--- config.mk ---
export PLATFORM = asap7
export DESIGN_NAME = found_reporter
export DESIGN_NICKNAME = d
export VERILOG_FILES = /design/src/rtl/reporter_pkg.sv /design/src/rtl/uart_tx_byte.sv /design/src/rtl/found_reporter.sv
export SDC_FILE = /design/constraint.sdc
export NUM_CORES = 1
export LEC_CHECK = 0
export ABC_AREA = 0
export BUFFER_PORTS_ARGS = -buffer_cell BUFx4_ASAP7_75t_R
export CAP_MARGIN = 40
export CORE_AREA = 1 1 51.4 51.6
export CORNER = TC
export CTS_BUF_LIST = BUFx8_ASAP7_75t_R
export CTS_CLUSTER_SIZE = 10
export DETAILED_ROUTE_END_ITERATION = 8
export DIE_AREA = 0 0 52.4 52.6
export PLACE_DENSITY = 0.38
export SLEW_MARGIN = 20
export SYNTH_ARGS = -nofsm -noshare
export SYNTH_HDL_FRONTEND = slang
export SYNTH_SLANG_ARGS = --single-unit
--- constraint.sdc ---
# times in ps, capacitances in fF
create_clock -name clk -period 840 [get_ports clk]
set_input_delay 42 -clock clk [delete_from_list [all_inputs] [get_ports clk]]
set_output_delay 42 -clock clk [all_outputs]
set_load 2 [all_outputs]
--- src/rtl/reporter_pkg.sv ---
// Shared definitions for found_reporter: frame header byte, FSM state encoding
// and frame sizing helper.
package reporter_pkg;

  localparam logic [7:0] HEADER_BYTE = 8'hA5;

  typedef enum logic [2:0] {
    IDLE    = 3'd0,
    CAPTURE = 3'd1,
    SEND    = 3'd2,
    RELEASE = 3'd3,
    HOLD    = 3'd4
  } rep_state_t;

  function automatic int frame_bytes(input int num_of_taps);
    return num_of_taps + 2;
  endfunction

endpackage

--- src/rtl/uart_tx_byte.sv ---
// 8N1 UART byte serialiser, LSB first, idle high. ready rises in the final
// cycle of the stop bit so a new byte can follow with no idle gap.
module uart_tx_byte #(
  parameter int CLKS_PER_BIT = 434
) (
  input  logic       clk,
  input  logic       rst_n,
  input  logic       load_i,
  input  logic [7:0] data_i,
  output logic       ready_o,
  output logic       tx_o
);

  localparam int CW = (CLKS_PER_BIT > 1) ? $clog2(CLKS_PER_BIT) : 1;
  localparam logic [CW-1:0] LAST_CLK = CW'(CLKS_PER_BIT - 1);

  logic          active_q, active_d;
  logic [8:0]    shift_q, shift_d;
  logic [3:0]    bit_q, bit_d;
  logic [CW-1:0] clk_q, clk_d;
  logic          tx_q, tx_d;
  logic          bit_end_s;

  assign bit_end_s = (clk_q == LAST_CLK);
  assign ready_o   = ~active_q | (bit_end_s & (bit_q == 4'd9));
  assign tx_o      = tx_q;

  // Bit timing and shifting; shift_q holds the remaining data bits plus the stop bit.
  always_comb begin
    active_d = active_q;
    shift_d  = shift_q;
    bit_d    = bit_q;
    clk_d    = clk_q;
    tx_d     = tx_q;
    if (ready_o && load_i) begin
      active_d = 1'b1;
      shift_d  = {1'b1, data_i};
      bit_d    = 4'd0;
      clk_d    = '0;
      tx_d     = 1'b0;
    end else if (!active_q) begin
      tx_d = 1'b1;
    end else if (!bit_end_s) begin
      clk_d = clk_q + 1'b1;
    end else if (bit_q == 4'd9) begin
      active_d = 1'b0;
      clk_d    = '0;
      tx_d     = 1'b1;
    end else begin
      clk_d   = '0;
      bit_d   = bit_q + 4'd1;
      tx_d    = shift_q[0];
      shift_d = {1'b1, shift_q[8:1]};
    end
  end

  // State registers with synchronous active-low reset.
  always_ff @(posedge clk) begin
    if (!rst_n) begin
      active_q <= 1'b0;
      shift_q  <= 9'h1FF;
      bit_q    <= 4'd0;
      clk_q    <= '0;
      tx_q     <= 1'b1;
    end else begin
      active_q <= active_d;
      shift_q  <= shift_d;
      bit_q    <= bit_d;
      clk_q    <= clk_d;
      tx_q     <= tx_d;
    end
  end

endmodule

--- src/rtl/found_reporter.sv ---
// Collects hits from the search-module array, picks one round-robin, sends a
// UART frame (header, index, coefficients MSB first) and pulses res for it.
module found_reporter
  import reporter_pkg::*;
#(
  parameter int NUM_OF_TAPS    = 6,
  parameter int NUM_OF_MODULES = 30,
  parameter int CLKS_PER_BIT   = 434
) (
  input  logic                                   clk,
  input  logic                                   rst_n,
  input  logic [NUM_OF_MODULES*NUM_OF_TAPS*8-1:0] co_buf,
  input  logic [NUM_OF_MODULES-1:0]              found,
  output logic [NUM_OF_MODULES-1:0]              res,
  output logic                                   TX,
  output logic                                   busy,
  output logic [15:0]                            frame_count
);

  localparam int SLICE_W = NUM_OF_TAPS * 8;
  localparam int FB      = frame_bytes(NUM_OF_TAPS);
  localparam int FRAME_W = FB * 8;
  localparam int BCW     = $clog2(FB + 1);
  localparam logic [BCW-1:0] LAST_BYTE_CNT = BCW'(FB);
  localparam logic [7:0]     LAST_IDX      = 8'(NUM_OF_MODULES - 1);

  rep_state_t                state_q, state_d;
  logic [7:0]                idx_q, idx_d;
  logic [7:0]                rr_q, rr_d;
  logic [FRAME_W-1:0]        frame_q, frame_d;
  logic [BCW-1:0]            byte_q, byte_d;
  logic                      hold_q, hold_d;
  logic [15:0]               fc_q, fc_d;
  logic [NUM_OF_MODULES-1:0] res_q, res_d;
  logic                      busy_q;
  logic [NUM_OF_MODULES-1:0] hi_s, release_hot_s;
  logic [7:0]                pick_s;
  logic                      uart_load_s, uart_ready_s, uart_tx_s;

  function automatic logic [7:0] lowest_set(input logic [NUM_OF_MODULES-1:0] vec);
    logic [7:0] idx;
    idx = 8'd0;
    for (int i = NUM_OF_MODULES - 1; i >= 0; i--) begin
      if (vec[i]) idx = 8'(i);
    end
    return idx;
  endfunction

  // Round-robin pick: lowest hit at or above rr_q, otherwise wrap to the lowest hit.
  always_comb begin
    hi_s = '0;
    for (int i = 0; i < NUM_OF_MODULES; i++) begin
      hi_s[i] = found[i] & (8'(i) >= rr_q);
    end
    pick_s = (|hi_s) ? lowest_set(hi_s) : lowest_set(found);
  end

  // One-hot release vector for the module being served.
  always_comb begin
    release_hot_s = '0;
    for (int i = 0; i < NUM_OF_MODULES; i++) begin
      release_hot_s[i] = (idx_q == 8'(i));
    end
  end

  // Next-state logic; res and the counters update on entry to RELEASE so they
  // are visible during the RELEASE cycle itself.
  always_comb begin
    state_d     = state_q;
    idx_d       = idx_q;
    rr_d        = rr_q;
    frame_d     = frame_q;
    byte_d      = byte_q;
    hold_d      = hold_q;
    fc_d        = fc_q;
    res_d       = '0;
    uart_load_s = 1'b0;
    case (state_q)
      IDLE: begin
        if (|found) begin
          idx_d   = pick_s;
          state_d = CAPTURE;
        end else begin
          state_d = IDLE;
        end
      end
      CAPTURE: begin
        frame_d = {HEADER_BYTE, idx_q, co_buf[idx_q*SLICE_W +: SLICE_W]};
        byte_d  = '0;
        state_d = SEND;
      end
      SEND: begin
        if (!uart_ready_s) begin
          state_d = SEND;
        end else if (byte_q == LAST_BYTE_CNT) begin
          state_d = RELEASE;
          res_d   = release_hot_s;
          fc_d    = fc_q + 16'd1;
          rr_d    = (idx_q == LAST_IDX) ? 8'd0 : idx_q + 8'd1;
        end else begin
          uart_load_s = 1'b1;
          frame_d     = {frame_q[FRAME_W-9:0], 8'h00};
          byte_d      = byte_q + BCW'(1);
        end
      end
      RELEASE: begin
        hold_d  = 1'b0;
        state_d = HOLD;
      end
      HOLD: begin
        if (hold_q) begin
          state_d = IDLE;
        end else begin
          hold_d = 1'b1;
        end
      end
      default: state_d = IDLE;
    endcase
  end

  // State and output registers with synchronous active-low reset.
  always_ff @(posedge clk) begin
    if (!rst_n) begin
      state_q <= IDLE;
      idx_q   <= 8'd0;
      rr_q    <= 8'd0;
      frame_q <= '0;
      byte_q  <= '0;
      hold_q  <= 1'b0;
      fc_q    <= 16'd0;
      res_q   <= '0;
      busy_q  <= 1'b0;
    end else begin
      state_q <= state_d;
      idx_q   <= idx_d;
      rr_q    <= rr_d;
      frame_q <= frame_d;
      byte_q  <= byte_d;
      hold_q  <= hold_d;
      fc_q    <= fc_d;
      res_q   <= res_d;
      busy_q  <= (state_d != IDLE);
    end
  end

  uart_tx_byte #(
    .CLKS_PER_BIT(CLKS_PER_BIT)
  ) u_uart (
    .clk    (clk),
    .rst_n  (rst_n),
    .load_i (uart_load_s),
    .data_i (frame_q[FRAME_W-1 -: 8]),
    .ready_o(uart_ready_s),
    .tx_o   (uart_tx_s)
  );

  assign res         = res_q;
  assign TX          = uart_tx_s;
  assign busy        = busy_q;
  assign frame_count = fc_q;

endmodule

==> flow_metrics.py, run 1 <==
metrics = {
    "route": {
        "m3_length_mm": 11.0,
        "drc": 0,
        "num_vias": 41900,
        "dr.pass1.iters": 4,
        "postRouteAntennaNets": 0,
        "wl_mm": 28.2,
        "post_drt_wl_per_cell_um": 5.17,
        "drt-vias-per-instance": 7.69,
        "wl_m4_mm": 4.13,
        "wl_m2_mm": 10.5,
        "dr.first_iter.drc_count": 1048,
    },
    "clock_tree": {
        "htree_levels": 4,
        "cts_setup_buffers": 0,
        "path_clk_slew_ps": 22,
        "cts_buffer_depth": 2,
        "clk_latency_ps": 77,
        "cts_resized": 0,
        "hold_buffers": 0,
        "cts_buffers": 17,
        "cts_tree": "done",
        "clock-sinks": 153,
        "cts_root_buffer": "BUFx8",
    },
    "place": {
        "io_buffers": 1519,
        "dp_hpwl_mm": 24.1,
        "dp_cells": 5420,
        "place_ws_ps": 272,
        "finalWeightedCongestion": 0.605,
    },
    "layout": {
        "finalNonFillerCells": 5456,
        "n_antenna_cell": 0,
        "multi_input_area_um2": 263,
        "drive_gt1_share_pct": 61.3,
        "final-seq-area_um2": 44.7,
        "area_growth_pct": 46.0,
        "n_fill_cell": 11700,
        "num-nets-final": 6352,
    },
    "setup_path": {
        "crit_path_end_kind": "flip-flop",
        "cp_data_arrival_time_ps": 677,
        "crit_required_ps": 904,
        "r2r-start": "idx_q[1]",
        "critical_path_class": "reg2reg",
        "worstPathMaxFanout": 89,
        "cp-start-kind": "flip-flop",
        "cp-startpoint": "idx_q[1]",
    },
    "min_path": {
        "min-delay-start": "rst_n",
        "hold_path.class": "in2reg",
    },
    "sta": {
        "setup_viol": 0,
        "worstMarginPinSlew_ps": 248,
        "slew_headroom_pct": 22.5,
        "fmax_mhz": 1630,
        "setup_ws_ps": 228,
        "clock_skew_ps": 11.2,
        "maxSlewViolCount": 0,
        "post-route-period-util_pct": 72.9,
        "finalSetupTns_ps": 0,
        "hold_violations": 0,
        "rsz0062_at_grt": "no",
        "fin_crit_ps": 612,
    },
    "global_routing": {
        "grt_pass1_wl_mm": 35.2,
        "grt_start_max_net_pins": 112,
        "grt_remaining_overflow": 0,
        "track_usage_pct": 11.7,
        "first_global_vias": 37800,
    },
    "yosys": {
        "syn_area_um2": 351,
        "synth-seq-cells": 153,
        "ys_seq_area_share_pct": 12.7,
        "ys_warn_count": 1,
        "syn_nets": 5088,
        "netlist_instances": 3616,
        "syn_avg_cell_area_um2": 0.0972,
        "synth.distinct_cells": 34,
    },
    "run_status": {
        "status": "complete, no violations",
    },
    "power_and_ir_drop": {
        "peakVddDrop_mv": 1.49,
        "p_leak_nw": 497,
        "cellPowerDensity_mw_per_mm2": 3380,
    },
    "floorplanning": {
        "die_w_um": 52.4,
        "die_y_um": 52.6,
        "die_area_mm2": 0.00276,
        "core_mm2": 0.00254,
        "placementRows": 187,
        "start_util_pct": 13.8,
        "ios": 1520,
    },
    "flow_run": {
        "drv_cap": 0,
    },
}
kinds of logic after synthesis:
logic type / count (synthesis) / share of synthesized area [%]
compound gates: 1284 / 39.2
xor+xnor: 10 / 0.456
buf+inv: 774 / 12.5
flops: 153 / 12.7
simple gates: 1395 / 35.2
cells in the mapped netlist (all sizes together):
master	number	area (um2)
AO31	1	0.233
NOR3	3	0.481
OA21	79	8.06
NAND3	1	0.160
OA33	10	1.46
OAI21	16	1.87
NOR2	26	2.27
INV	433	18.9
OA211	530	61.8
AO21	496	43.4
XOR2	1	0.160
NAND2	285	24.9
AOI221	2	0.408
AO211	2	0.467
AO221	69	10.1
DFFHQN	153	44.6
AND5	3	0.350
AND2	494	43.2
OR3	191	16.7
AO22	1	0.131
OR2	245	21.4
AND4	14	1.43
OR4	55	5.61
OAI22	1	0.146
BUF	341	25.0
XNOR2	9	1.44
OA31	3	0.656
AOI211	5	0.875
AO32	29	3.38
OR5	9	1.05
AND3	69	6.04
AOI21	40	4.67
worst max-delay path: stages (launching register included):
cell and delay, ps:
DFFHQNx3 105, BUFx10 42, BUFx24 28, BUFx24 66
AND2x2 55, AO21x1 23, OR2x2 23, OA211x2 34
OR4x1 53, AO221x1 36, OA211x2 36
final timing paths:
path | cells past startpoint | to | slack, ps
setup / recovery | 10 | frame_q[8] | 228
hold / removal | 2 | res[12] | 31
setup reg to reg | 10 | frame_q[8] | 228
hold reg to reg | 1 | u_uart.shift_q[3] | 51
placed cells by master, fill, tap and decap left out, types with 16 or more instances in the layout:
cell type,n
BUFx4,1519
OA211x2,530
AO21x1,496
AND2x2,494
INVx1,429
NAND2x1,285
OR2x2,245
OR3x1,191
DFFHQNx1,148
OA21x2,79
AND3x1,69
AO221x1,69
OR4x1,55
AOI21x1,40
BUFx3,40
AO32x1,29
NOR2x1,26
BUFx8,18
OAI21x1,16
BUFx6f,16
per-layer routing:
metal / share of wire (%) / GRT usage (%) / vias up
M6: 0 / 0 / 2
M1: - / - / 15100
M2: 37 / 24.3 / 22600
M3: 39 / 19.6 / 3245
M5: 9.1 / 6.27 / 8
M4: 15 / 8.47 / 997
M7: 0.018 / 0 / -
flip-flops by register name (all words and copies together) (netlist names):
name             flops
rr_q                 6
frame_count         16
u_uart.bit_q         4
state_q              3
u_uart.shift_q       8
byte_q               4
u_uart.active_q      1
frame_q             64
hold_q               1
u_uart.clk_q         9
idx_q                5
res                 30
u_uart.tx_o          1
busy                 1
metrics by stage:
stage,util [%],hold slack (ps),area [um2],power [mW]
after global routing,20.2,25.0,513,1.81
after detailed placement,19.9,51.1,506,1.56
final,20.2,30.6,513,1.74
after global placement,19.8,51.0,504,1.56
after CTS,20.1,22.3,512,1.75
after floorplan,-,49.2,351,1.12
report_power, final:
group	switching, mW	leakage (nW)	internal [mW]
clock	0.109	6.36	0.0840
sequential	0.0197	34.3	0.260
combinational	0.605	456	0.658
total	0.734	497	1.00
area by class of cell:
cell class	count	area share (%)
Tap cell	563	3.20
Inverter	433	3.72
Clock buffer	18	0.614
Clock inverter	14	0.426
Multi-Input combinational cell	2689	51.2
Sequential cell	153	8.72
Timing Repair Buffer	1586	32.1
No activity file was read; power rests on OpenSTA's default activity.
==> run 2: changes to the inputs <==
--- a/config.mk
+++ b/config.mk
@@ -14,7 +14,7 @@
 export CTS_CLUSTER_SIZE = 10
 export DETAILED_ROUTE_END_ITERATION = 8
 export DIE_AREA = 0 0 52.4 52.6
-export PLACE_DENSITY = 0.38
+export PLACE_DENSITY = 0.39
 export SLEW_MARGIN = 20
 export SYNTH_ARGS = -nofsm -noshare
 export SYNTH_HDL_FRONTEND = slang
==> constraint.sdc (replaced) <==
# times in ps, capacitances in fF
create_clock -name clk -period 530 [get_ports clk]
set_input_delay 26.5 -clock clk [delete_from_list [all_inputs] [get_ports clk]]
set_output_delay 26.5 -clock clk [all_outputs]
set_load 2 [all_outputs]
==> run 2 against run 1 <==
Effect of this change:
- routed wire length shrank 1.5%
- critical path depth grew 1
- cell count grew 0.79%
- hold slack lost 14 ps
- register-to-register slack lost 220 ps
- clock skew shrank 4.7 ps
- die area is the same
- sequential power grew 57%
- cell area grew 0.57%
- non-clock buffer count grew 44
- sequential cell count is the same
- combinational power grew 60%
==> flow_metrics.py, run 2 (synthesis results as in run 1) <==
metrics = {
    "setup_path": {
        "crit_path_end_kind": "flip-flop",
        "critical_path_class": "reg2reg",
        "cp_data_arrival_time_ps": 584,
        "crit_required_ps": 596,
        "reg2reg_to": "frame_q[19]",
        "cp-start-kind": "flip-flop",
        "worstPathMaxFanout": 87,
        "r2r-start": "idx_q[1]",
        "worst-r2r-setup-slack_ps": 12,
        "r2r_cells": 11,
    },
    "sta": {
        "holdWs_ps": 16.8,
        "slew_headroom_pct": 33.3,
        "finalSetupTns_ps": 0,
        "post-route-period-util_pct": 97.7,
        "rsz0062_at_grt": "no",
        "hold_violations": 0,
        "worstMarginPinSlew_ps": 213,
        "setup_viol": 0,
        "maxSlewViolCount": 0,
        "clock_skew_ps": 6.58,
        "fin_crit_ps": 518,
        "fmax_mhz": 1930,
    },
    "clock_tree": {
        "cts_buffer_depth": 2,
        "cts_tree": "done",
        "htree_levels": 4,
        "clk_latency_ps": 73,
        "clock-sinks": 153,
        "cts_buffers": 17,
        "cts_resized": 0,
        "path_clk_slew_ps": 18,
        "cts_root_buffer": "BUFx8",
    },
    "run_status": {
        "status": "complete, no violations",
    },
    "min_path": {
        "hold_path.class": "in2reg",
        "min_path_cells": 3,
        "min-delay-start": "rst_n",
        "hold_end": "u_uart.shift_q[7]",
    },
    "layout": {
        "num-nets-final": 6396,
        "n_antenna_cell": 0,
        "n_fill_cell": 11700,
        "largest_reg_flops": 64,
        "final_cell_mix": "1,519 x BUFx4, 530 x OA211x2, 496 x AO21x1",
        "regMostFlops": "frame_q",
        "final_common_cell": "BUFx4",
        "finalNonFillerCells": 5499,
        "area_growth_pct": 46.9,
        "final_cell_area_um2": 516,
        "drive_gt1_share_pct": 61.7,
    },
    "route": {
        "drc": 0,
        "dr.first_iter.drc_count": 1071,
        "wl_mm": 27.8,
        "dr.pass1.iters": 4,
        "post_drt_wl_per_cell_um": 5.05,
        "postRouteAntennaNets": 0,
        "drt-vias-per-instance": 7.56,
        "num_vias": 41600,
    },
    "power_and_ir_drop": {
        "power_frac_comb_pct": 73.5,
        "power_frac_seq_pct": 16.0,
        "total_power_mw": 2.74,
        "p_sw_mw": 1.14,
        "cellPowerDensity_mw_per_mm2": 5300,
        "swShare_pct": 41.7,
        "peakVddDrop_mv": 2.21,
        "p_leak_nw": 502,
        "p_int_mw": 1.59,
        "clockPowerShare_pct": 10.4,
    },
    "place": {
        "dp_hpwl_mm": 23.7,
        "finalWeightedCongestion": 0.611,
        "io_buffers": 1519,
        "dp_cells": 5461,
        "placed_area_um2": 510,
    },
    "global_routing": {
        "grt_remaining_overflow": 0,
        "grt_start_max_net_pins": 88,
        "track_usage_pct": 11.6,
        "grt_pass1_wl_mm": 34.8,
        "first_global_vias": 37800,
    },
    "floorplanning": {
        "die_y_um": 52.6,
        "die_w_um": 52.4,
        "placementRows": 187,
        "core_mm2": 0.00254,
        "die_area_mm2": 0.00276,
        "start_util_pct": 13.8,
        "ios": 1520,
    },
    "flow_run": {
        "drv_cap": 0,
    },
}
## run 2: per-stage QoR
stage / utilization (%) / worst slack, ps
after floorplan: - / 83.1
after global placement: 20.1 / 16.7
after detailed placement: 20.1 / 17.5
after CTS: 20.3 / 5.54
after global routing: 20.3 / 4.24
final: 20.3 / 12.3
## run 2: area by class of cell
type	instances	area [um2]	share of cell area, %
multi-input combinational	2689	263	50.9
timing repair buffer	1630	168	32.6
sequential	153	44.7	8.67
inverter	433	19.1	3.70
tap	563	16.4	3.18
clock buffer	18	3.15	0.610
clock inverter	13	1.40	0.271
## run 2: worst max-delay path by stage
stage	from	to	slack [ps]	cells after the start
2_1_floorplan	u_uart.clk_q[7]	frame_count[14]	83	9
3_3_place_gp	idx_q[1]	frame_q[47]	17	10
3_5_place_dp	idx_q[1]	frame_q[47]	18	10
4_1_cts	idx_q[1]	frame_q[47]	6	10
5_1_grt	idx_q[1]	frame_q[19]	4	11
6_report	idx_q[1]	frame_q[19]	12	11
## run 2: routing by layer
| metal | vias up | global-route usage, % | wire (um) |
|---|---|---|---|
| M1 | 15200 | - | - |
| M2 | 22300 | 24.7 | 10600 |
| M3 | 3104 | 19.5 | 11000 |
| M4 | 930 | 7.98 | 3970 |
| M5 | 4 | 5.40 | 2220 |
| M6 | 0 | 0 | 7 |
| M7 | - | 0 | 0 |
## run 2: timing repair
action,in CTS,in global routing
hold buffers,0,1
setup endpoints to repair,0,21
setup buffers,0,3
hold endpoints to repair,0,2
## run 2: power groups by stage
stage	clock (mW)	combinational (mW)	sequential, mW
global route	0.303	2.11	0.441
floorplan	0	1.33	0.444
finish	0.285	2.01	0.439
global placement	0	2.03	0.458
detailed placement	0	2.03	0.457
CTS	0.291	2.03	0.444
## run 2: critical path: stages (launching register included)
cell and delay, ps:
DFFHQNx3 70, BUFx6f 25, BUFx6f 34, BUFx6f 37, AND2x2 54, AO21x1 23, OR2x2 22, OA211x2 35
OR3x1 42, AO221x1 46, AO21x1 28, OA21x2 25
==> run 3: changes to the inputs <==
--- a/config.mk
+++ b/config.mk
@@ -8,13 +8,15 @@
 export ABC_AREA = 0
 export BUFFER_PORTS_ARGS = -buffer_cell BUFx4_ASAP7_75t_R
 export CAP_MARGIN = 40
+export CELL_PAD_IN_SITES_DETAIL_PLACEMENT = 0
+export CELL_PAD_IN_SITES_GLOBAL_PLACEMENT = 1
 export CORE_AREA = 1 1 51.4 51.6
 export CORNER = TC
 export CTS_BUF_LIST = BUFx8_ASAP7_75t_R
 export CTS_CLUSTER_SIZE = 10
 export DETAILED_ROUTE_END_ITERATION = 8
 export DIE_AREA = 0 0 52.4 52.6
-export PLACE_DENSITY = 0.39
+export PLACE_DENSITY = 0.49
 export SLEW_MARGIN = 20
 export SYNTH_ARGS = -nofsm -noshare
 export SYNTH_HDL_FRONTEND = slang
==> run 3 against run 2 <==
Effect of this change:
- register-to-register slack got worse by 2 ps
- cell count about the same
- clock skew increased by 4.5 ps
- critical path type unchanged
- combinational power decreased by 2%
- maximum frequency decreased by 0.37%
- global-route usage increased by 0.057 points
- routed wire length increased by 0.72%
- hold slack got worse by 2.8 ps
==> flow_metrics.py, run 3 (synthesis results as in run 1) <==
metrics = {
    "layout": {
        "n_antenna_cell": 0,
        "largest_reg_flops": 64,
        "area_growth_pct": 46.6,
        "drive_gt1_share_pct": 61.6,
        "final_common_cell": "BUFx4",
        "post-route-util_pct": 20.3,
        "regMostFlops": "frame_q",
        "num-nets-final": 6391,
        "finalNonFillerCells": 5495,
        "final_cell_mix": "1,519 x BUFx4, 530 x OA211x2, 496 x AO21x1",
    },
    "sta": {
        "clock_skew_ps": 11.1,
        "rsz0062_at_grt": "no",
        "slew_headroom_pct": 24.3,
        "post-route-period-util_pct": 98.0,
        "fmax_mhz": 1920,
        "worstMarginPinSlew_ps": 242,
        "finalSetupTns_ps": 0,
        "hold_violations": 0,
        "maxSlewViolCount": 0,
        "fin_crit_ps": 520,
        "setup_viol": 0,
        "setup_ws_ps": 10.4,
    },
    "global_routing": {
        "grt_start_max_net_pins": 91,
        "track_usage_pct": 11.6,
        "grt_remaining_overflow": 0,
        "first_global_vias": 37900,
        "grt_pass1_wl_mm": 34.9,
    },
    "setup_path": {
        "cp-startpoint": "idx_q[1]",
        "crit_path_end_kind": "flip-flop",
        "reg2reg_to": "frame_q[24]",
        "endpoint": "frame_q[24]",
        "r2r-start": "idx_q[1]",
        "worst-r2r-setup-slack_ps": 10,
        "critical_path_class": "reg2reg",
        "worstPathMaxFanout": 71,
        "cp-start-kind": "flip-flop",
        "crit_required_ps": 598,
        "r2r_cells": 8,
        "cp_data_arrival_time_ps": 588,
    },
    "run_status": {
        "status": "complete, no violations",
    },
    "floorplanning": {
        "die_w_um": 52.4,
        "die_y_um": 52.6,
        "core_mm2": 0.00254,
        "die_area_mm2": 0.00276,
        "placementRows": 187,
        "ios": 1520,
        "start_util_pct": 13.8,
    },
    "clock_tree": {
        "cts_buffers": 17,
        "cts_setup_buffers": 0,
        "hold_buffers": 0,
        "cts_tree": "done",
        "cts_buffer_depth": 2,
        "htree_levels": 4,
        "path_clk_slew_ps": 21,
        "clk_latency_ps": 78,
        "clock-sinks": 153,
        "cts_resized": 0,
        "cts_root_buffer": "BUFx8",
    },
    "place": {
        "place_ws_ps": 54.4,
        "dp_cells": 5463,
        "finalWeightedCongestion": 0.614,
        "io_buffers": 1519,
        "dp_hpwl_mm": 24.0,
    },
    "route": {
        "dr.first_iter.drc_count": 895,
        "num_vias": 42100,
        "postRouteAntennaNets": 0,
        "drc": 0,
        "post_drt_wl_per_cell_um": 5.09,
        "wl_mm": 28.0,
        "dr.pass1.iters": 4,
        "drt-vias-per-instance": 7.65,
    },
    "power_and_ir_drop": {
        "peakVddDrop_mv": 1.93,
        "total_power_mw": 2.69,
        "p_leak_nw": 500,
        "cellPowerDensity_mw_per_mm2": 5210,
    },
    "flow_run": {
        "drv_cap": 0,
    },
    "min_path": {
        "min_path_cells": 4,
        "hold_path.class": "in2reg",
    },
}
-- run 3: worst max-delay path: stages, from the launching register on --
cell and delay, ps:
DFFHQNx3 87, INVx4 33, BUFx6f 46, AO21x1 55
OR2x2 24, OA211x2 38, OR4x1 54, AO221x1 36
OA211x2 36
-- run 3: power by group --
part / leakage [nW] / internal [mW] / switching [mW]
clock: 5.88 / 0.133 / 0.157
combinational: 460 / 1.04 / 0.911
sequential: 34.3 / 0.413 / 0.0259
total: 500 / 1.59 / 1.09
-- run 3: final cells by class --
class / count / area (um2)
clock inverters: 13 / 1.57
repair buffers: 1625 / 167
inverters: 433 / 19.1
clock buffers: 19 / 3.32
flip-flops and latches: 153 / 44.7
fillers: 11800 / 2030
well taps: 563 / 16.4
multi-input cells: 2689 / 263
-- run 3: how the worst min path moves through the flow --
stage / from / end / slack, ps
floorplan: u_uart.shift_q[0] / u_uart.shift_q[0] / 49
global placement: u_uart.shift_q[1] / u_uart.shift_q[1] / 51
detailed placement: u_uart.shift_q[1] / u_uart.shift_q[1] / 51
CTS: rst_n / u_uart.shift_q[7] / 7
global route: found[0] / idx_q[0] / 7
finish: found[0] / idx_q[0] / 14
-- run 3: routing by layer --
layer / global-route usage [%] / routed length (um) / vias up
M2: 23.6 / 10200 / 22800
M6: 0.128 / 38 / 10
M7: 0 / 3 / -
M5: 5.85 / 2400 / 22
M4: 7.80 / 3910 / 898
M3: 20.5 / 11400 / 3114
M1: - / - / 15200
-- run 3: per-stage QoR --
stage / cell area, um2 / hold slack, ps
global route: 515 / 6.99
finish: 515 / 14.0
detailed placement: 510 / 51.3
floorplan: 351 / 49.2
global placement: 510 / 51.0
CTS: 515 / 7.04
